<file path="src/rtl/shift_reg_pkg.sv">
// Shared types and helpers for the shift-register family (serial-in chain and piso_tx).
`timescale 1ns/1ps
package shift_reg_pkg;

    typedef enum logic {
        IDLE  = 1'b0,
        SHIFT = 1'b1
    } piso_state_t;

    // Width of a down-counter that must hold WIDTH-1 (bits remaining minus one).
    function automatic int cnt_width(input int width);
        return (width > 2) ? $clog2(width) : 1;
    endfunction

endpackage

</file>
<file path="src/rtl/piso_hold_buf.sv">
// Single-entry holding register: write loads and sets full, read clears full; write wins.
`timescale 1ns/1ps
module piso_hold_buf #(
    parameter int WIDTH = 4
) (
    input  logic             clk,
    input  logic             rst,
    input  logic             wr,
    input  logic [WIDTH-1:0] wdata,
    input  logic             rd,
    output logic [WIDTH-1:0] rdata,
    output logic             full
);

    // NOTE: sequential state uses non-blocking assignments so every register
    // samples the pre-edge values of the others, independent of block order.
    always_ff @(posedge clk or posedge rst) begin
        if (rst) begin
            rdata <= '0;
            full  <= 1'b0;
        end else if (wr) begin
            // A simultaneous read has already taken the old word, so full stays set.
            rdata <= wdata;
            full  <= 1'b1;
        end else if (rd) begin
            full  <= 1'b0;
        end
    end

endmodule

</file>
<file path="src/rtl/piso_tx.sv">
// Parallel-in serial-out transmitter with a one-word holding buffer for gapless streaming.
`timescale 1ns/1ps
module piso_tx
    import shift_reg_pkg::*;
#(
    parameter int WIDTH     = 4,
    parameter int MSB_FIRST = 1
) (
    input  logic             clk,
    input  logic             rst,
    input  logic             din_valid,
    output logic             din_ready,
    input  logic [WIDTH-1:0] din,
    input  logic             en,
    output logic             sout,
    output logic             sout_valid,
    output logic             last,
    output logic             busy
);

    localparam int CW = cnt_width(WIDTH);
    localparam logic [CW-1:0] LAST_CNT = CW'(WIDTH - 1);

    piso_state_t      state, next_state;
    logic [WIDTH-1:0] shreg, shifted, hold_data;
    logic [CW-1:0]    cnt;
    logic             hold_full, hold_wr, hold_rd;
    logic             handshake, load_din, load_hold, do_shift;

    assign handshake = din_valid && din_ready;

    piso_hold_buf #(.WIDTH(WIDTH)) u_hold (
        .clk   (clk),
        .rst   (rst),
        .wr    (hold_wr),
        .wdata (din),
        .rd    (hold_rd),
        .rdata (hold_data),
        .full  (hold_full)
    );

    always_ff @(posedge clk or posedge rst) begin
        if (rst) state <= IDLE;
        else     state <= next_state;
    end

    // NOTE: every signal driven here gets a default first, so no path leaves
    // one unassigned and no latch is inferred.
    always_comb begin
        next_state = state;
        load_din   = 1'b0;
        load_hold  = 1'b0;
        do_shift   = 1'b0;
        hold_rd    = 1'b0;
        unique case (state)
            IDLE: begin
                if (handshake) begin
                    load_din   = 1'b1;
                    next_state = SHIFT;
                end
            end
            SHIFT: begin
                if (en) begin
                    if (cnt != '0) begin
                        do_shift = 1'b1;
                    end else if (hold_full) begin
                        load_hold = 1'b1;
                        hold_rd   = 1'b1;
                    end else if (handshake) begin
                        load_din = 1'b1;    // bypass: new word goes straight to the shifter
                    end else begin
                        next_state = IDLE;
                    end
                end
            end
            default: next_state = IDLE;
        endcase
        hold_wr = handshake && (state == SHIFT) && !load_din;
    end

    assign shifted = (MSB_FIRST != 0) ? {shreg[WIDTH-2:0], 1'b0}
                                      : {1'b0, shreg[WIDTH-1:1]};

    always_ff @(posedge clk or posedge rst) begin
        if (rst) begin
            shreg <= '0;
            cnt   <= '0;
        end else if (load_din) begin
            shreg <= din;
            cnt   <= LAST_CNT;
        end else if (load_hold) begin
            shreg <= hold_data;
            cnt   <= LAST_CNT;
        end else if (do_shift) begin
            shreg <= shifted;
            cnt   <= cnt - 1'b1;
        end
    end

    assign din_ready  = (state == IDLE) || !hold_full;
    assign sout_valid = (state == SHIFT);
    assign sout       = sout_valid && ((MSB_FIRST != 0) ? shreg[WIDTH-1] : shreg[0]);
    assign last       = sout_valid && (cnt == '0);
    assign busy       = sout_valid || hold_full;

endmodule

</file>
<file path="config.mk">
export PLATFORM = asap7
export DESIGN_NAME = piso_tx
export DESIGN_NICKNAME = d
export VERILOG_FILES = /design/src/rtl/shift_reg_pkg.sv /design/src/rtl/piso_hold_buf.sv /design/src/rtl/piso_tx.sv
export SDC_FILE = /design/constraint.sdc
export NUM_CORES = 1
export LEC_CHECK = 0
export BUFFER_PORTS_ARGS = -buffer_cell BUFx2_ASAP7_75t_R
export CORE_UTILIZATION = 49
export CORNER = BC
export DETAILED_ROUTE_END_ITERATION = 10
export GPL_TIMING_DRIVEN = 1
export MAX_ROUTING_LAYER = M5
export PLACE_DENSITY = 0.75
export SLEW_MARGIN = 20
export SYNTH_ARGS = -nofsm -noshare
export SYNTH_HDL_FRONTEND = slang
export SYNTH_SLANG_ARGS = --single-unit
export TNS_END_PERCENT = 20
</file>
<file path="constraint.sdc">
# times in ps, capacitances in fF
create_clock -name clk -period 160 [get_ports clk]
set_clock_uncertainty 20 [all_clocks]
set_input_delay 32 -clock clk [delete_from_list [all_inputs] [get_ports clk]]
set_output_delay 32 -clock clk [all_outputs]
set_load 0.5 [all_outputs]
</file>
; ---- Word level (Yosys, flattened, before mapping)
; Index checks and enable logic that the tools add are counted.
[op_classes]
mux = 24
reduce_logical = 13
bitwise = 1
addsub = 1
[ops]
columns = operator, n
row1 = $mux 1, 16
row2 = $mux 4, 3
row3 = $mux 2, 3
row4 = $logic_and 1x1->1, 5
row5 = $pmux 1 s2, 2
row6 = $reduce_bool 2->1, 2
row7 = $reduce_bool 3->1, 1
row8 = $logic_not 1->1, 2
row9 = $logic_not 2->1, 1
row10 = $logic_or 1x1->1, 2
row11 = $sub 2x1->2 const B, 1
row12 = $not 1->1, 1
[totals]
output_inout_bits = 5
register_bits = 12
word_cells = 44
in_bits = 8

; ---- Logic depth before layout (Yosys ltp)
[logic_depth]
depth_word = 11
mapped_depth = 5
depth_no_buf = 4

; ---- Hierarchy
; A second synthesis with hierarchy kept.
[hier_totals]
hier_cells = 86
hier_area_um2 = 11.431
[modules_own_cells]
columns = module, n_inst, area_each_um2, cells_each
row1 = piso_tx, 1, 8.252, 64
row2 = piso_hold_buf, 1, 3.178, 22

; ---- Worst setup path after synthesis
; OpenSTA, ideal clock, no wires.
[synth_timing]
kind = flip-flop to flip-flop
startpoint = register cnt[1]
endpoint = register u_hold.rdata[1]
slack_ps = -16.6
arrival_time_ps = 142.0
period_less_slack_ps = 176.6
stages_incl_launch_ff = 6
t_required_ps = 125.4
cell_sequence = DFFASRHQNx1 AND3x2 OR4x1 BUFx6f NAND2x1 OA21x2
[synth_via]
elab_chain_len = 6
[synth_lines]
columns = element, line
row1 = start: declaration, piso_tx.sv:26  ; logic [CW-1:0] cnt;
row2 = start signal: assignment, piso_tx.sv:96  ; cnt <= cnt - 1'b1;
row3 = $reduce_bool 2->1, piso_tx.sv:64  ; if (cnt != '0) begin
row4 = $mux 1, piso_tx.sv:64
row5 = $mux 1, piso_tx.sv:63  ; if (en) begin
row6 = $pmux 1 s2, piso_tx.sv:55  ; unique case (state)
row7 = $logic_not 1->1, piso_tx.sv:78  ; hold_wr = handshake && (state == SHIFT) && !load_din;
row8 = $logic_and 1x1->1, piso_tx.sv:78
row9 = end signal: assignment, piso_hold_buf.sv:23  ; rdata <= wdata;
row10 = end: declaration, piso_hold_buf.sv:11  ; output logic [WIDTH-1:0] rdata,
; Every way passes these cells.
; A chain may end at the register's enable or synchronous reset.

; ---- Worst setup path in the final report
[layout_timing]
startpoint = register cnt[1]
endpoint = output port last
[layout_via]
elab_chain_len = 2
[layout_lines]
columns = element, line
row1 = $logic_not 2->1, piso_tx.sv:103  ; assign last = sout_valid && (cnt == '0);
row2 = $logic_and 1x1->1, piso_tx.sv:103
row3 = end: declaration, piso_tx.sv:17  ; output logic last,
; Every way passes these cells.

==> flow_summary_export.csv <==
group,metric,value,unit
status,outcome,"finished, violations left",
status,failed_checks,"negative setup slack",
sta,fin_crit_sh,1.17,
logic_synthesis,synth_area,9.86,sq um
sta,relSlewSlack,0.777,
sta,setup_tns,-254,ps
sta,setup_viol,16,
placed_design,placed_cell_area,13.1,sq um
routing,via_per_inst,5.35,
sta,min_period,188,ps
routing,via_count,802,
placed_design,place_ws,-15.2,ps
critical_path,start_kind,"flip-flop",
clock_tree,clock_latency,31,ps
sta,tightest_slew,71.3,ps
critical_path,cp.required,108,ps
sta,holdWs,6.13,ps
critical_path,crit_path_end_kind,"primary output",
critical_path,cp_data_arrival_time,136,ps
routing,avgRoutedWirePerCell,1.39,um
critical_path,path_max_fanout,2,
layout,fillCellCount,89,
floorplanning,fp.dieW,6.48,um
sta,drv_slew,0,
global_route,globalRoute.totalOverflow,0,
logic_synthesis,post_synth_num_cell_types,20,
floorplanning,initial_utilization,0.515,
logic_synthesis,ys_seq_area_frac,0.462,
clock_tree,clock_sinks,12,
job,max_cap_viol_count,0,
routing,drtIter0Drc,9,
routing,ant_nets,0,
clock_tree,clockBufferDepth,2,
floorplanning,core_region_area,19.1,sq um
critical_path,path_cells,"BUFx3 > BUFx6f > NAND2x2 > NOR2x1 > BUFx3",
logic_synthesis,syn_avg_cell_area,0.143,sq um
placed_design,portBuffers,12,
clock_tree,cts-buffers-inserted,3,
critical_path,slowest_delay,44,ps
routing,drc_errors,0,
power,peakVddDrop,14.0,mV
global_route,grtUsageTotal,0.0899,
sta,hold_viol_final,0,
layout,design_area,14.8,sq um
logic_synthesis,ys_ff_latch,12,
critical_path,crit_type,"flip-flop to primary output",
critical_path,crit_start,"cnt[1]",
power,p_leak,7.97,nW
sta,timing.final.ws_setup,-27.9,ps
floorplanning,placementRows,16,
critical_path,regToRegStartpoint,"cnt[0]",
placed_design,gp_congestion,0.534,
critical_path,crit_top_cell,"BUFx3",
layout,final_util,0.775,
placed_design,dp_hpwl,153,um
sta,max_clock_freq,5.32,GHz
global_route,grt_max_degree,13,
placed_design,dp_cells,136,
power,cellPowerDensity,50000,nW/um^2
routing,first_pass_iters,3,
logic_synthesis,ys_warn_count,1,
layout,areaGrowthSynthToFinish,50.4,%
sta,rsz0062_at_grt,"yes",
logic_synthesis,synth_cells,69,
layout,diodes,0,
clock_tree,h-tree-depth,1,
layout,nets,127,
min_path,hp-class,"input port to async pin",
floorplanning,die_h,6.48,um
routing,routed_wl,209,um
global_route,grt_pass1_vias,834,
floorplanning,die_area,42.0,sq um
layout,drive_above_1_share,0.475,
power,power,0.741,mW
clock_tree,cts.reportedPaths.clkPinSlew,18,ps
clock_tree,cts_tree,"built",
layout,instances_no_fill,150,
clock_tree,root_buffer,"BUFx2",
critical_path,cp_slowest_cell,"DFFASRHQNx1",
global_route,grt_pass1_wl,352,um
floorplanning,ios,13,
==> what timing repair did <==
| item | in CTS | in global routing |
|---|---|---|
| pin swaps | 2 | 1 |
| resized for setup | 11 | 6 |
| hold buffers | 6 | 0 |
| setup endpoints to repair | 15 | 16 |
| setup buffers | 4 | 0 |
| hold endpoints to repair | 21 | 0 |
==> path summary, 6_finish.rpt <==
check	to	slack [ps]	depth (start not counted)
setup / recovery	last	-28	5
hold / removal	cnt[0]	6	3
setup reg to reg	shreg[0]	-20	5
hold reg to reg	u_hold.rdata[0]	29	2
max in group asynchronous	shreg[2]	101	3
min in group clk	u_hold.rdata[3]	7	3
==> layer usage <==
metal | vias to the layer above | track usage | wire length (um)
M2 | 428 | 0.128 | 78
M1 | 317 | - | -
M3 | 45 | 0.154 | 110
M6 | 0 | - | 0
M4 | 12 | 0.0200 | 12
M7 | - | - | 0
M5 | 0 | 0.0338 | 8
==> synthesized netlist by cell type <==
library cell | n | area, sq um
DFFASRHQNx1 | 12 | 4.55
NOR2x1 | 3 | 0.262
NAND2x1 | 8 | 0.700
XOR2x2 | 1 | 0.160
BUFx4f | 1 | 0.117
OR4x1 | 1 | 0.102
AO21x1 | 4 | 0.350
AND3x1 | 3 | 0.262
AND3x2 | 1 | 0.102
XNOR2x2 | 1 | 0.160
AO32x1 | 1 | 0.117
TIEHIx1 | 1 | 0.0437
AO221x1 | 4 | 0.583
AOI211x1 | 1 | 0.175
BUFx6f | 1 | 0.146
OR3x1 | 2 | 0.175
AOI221x1 | 2 | 0.408
INVx1 | 13 | 0.569
AND2x2 | 3 | 0.262
OA21x2 | 6 | 0.612
==> final cells by class <==
type | count | area [sq um] | area share
Clock buffer | 4 | 0.394 | 0.0265
Inverter | 13 | 0.569 | 0.0383
Multi-Input combinational cell | 41 | 4.62 | 0.312
Sequential cell | 12 | 4.55 | 0.307
Tap cell | 32 | 0.933 | 0.0629
Tie cell | 12 | 0.525 | 0.0354
Timing Repair Buffer | 36 | 3.24 | 0.218
==> cell usage in the layout, fill, tap and decap left out <==
cell type and count:
BUFx2 17, BUFx3 17, INVx1 13, DFFASRHQNx1 12, TIEHIx1 12, NAND2x1 7, OA21x2 6, BUFx6f 5
AO21x1 4, AO221x1 4, AND2x2 3, AND3x1 3, NOR2x2 2, OR3x1 2, AOI221x1 2, AND3x2 1
OR4x2 1, NAND2x2 1, NOR2x1 1, XNOR2x2 1, AOI211x1 1, XOR2x2 1, AO32x1 1, BUFx8 1
==> registers in the layout, indices dropped and copies added (netlist names) <==
| name | flops |
|---|---|
| sout_valid | 1 |
| u_hold.full | 1 |
| cnt | 2 |
| shreg | 4 |
| u_hold.rdata | 4 |
==> worst max-delay path: cells and delay by family (launching register included) <==
| family | cells | cell delay (ps) |
|---|---|---|
| simple gates | 2 | 17 |
| buf+inv | 3 | 43 |
| flops | 1 | 44 |
==> report_power, final <==
part	total [mW]	switching [mW]	internal [mW]
clock	0.0934	0.0402	0.0532
combinational	0.418	0.172	0.245
sequential	0.230	0.0413	0.189
total	0.741	0.254	0.487
==> kinds of logic after synthesis <==
kind of cell / after synthesis / share of synthesized area
simple gates: 21 / 0.189
other cells: 1 / 0.00444
xor+xnor: 2 / 0.0325
flops: 12 / 0.462
compound gates: 18 / 0.228
buf+inv: 15 / 0.0843
No activity file was read; power rests on OpenSTA's default activity.
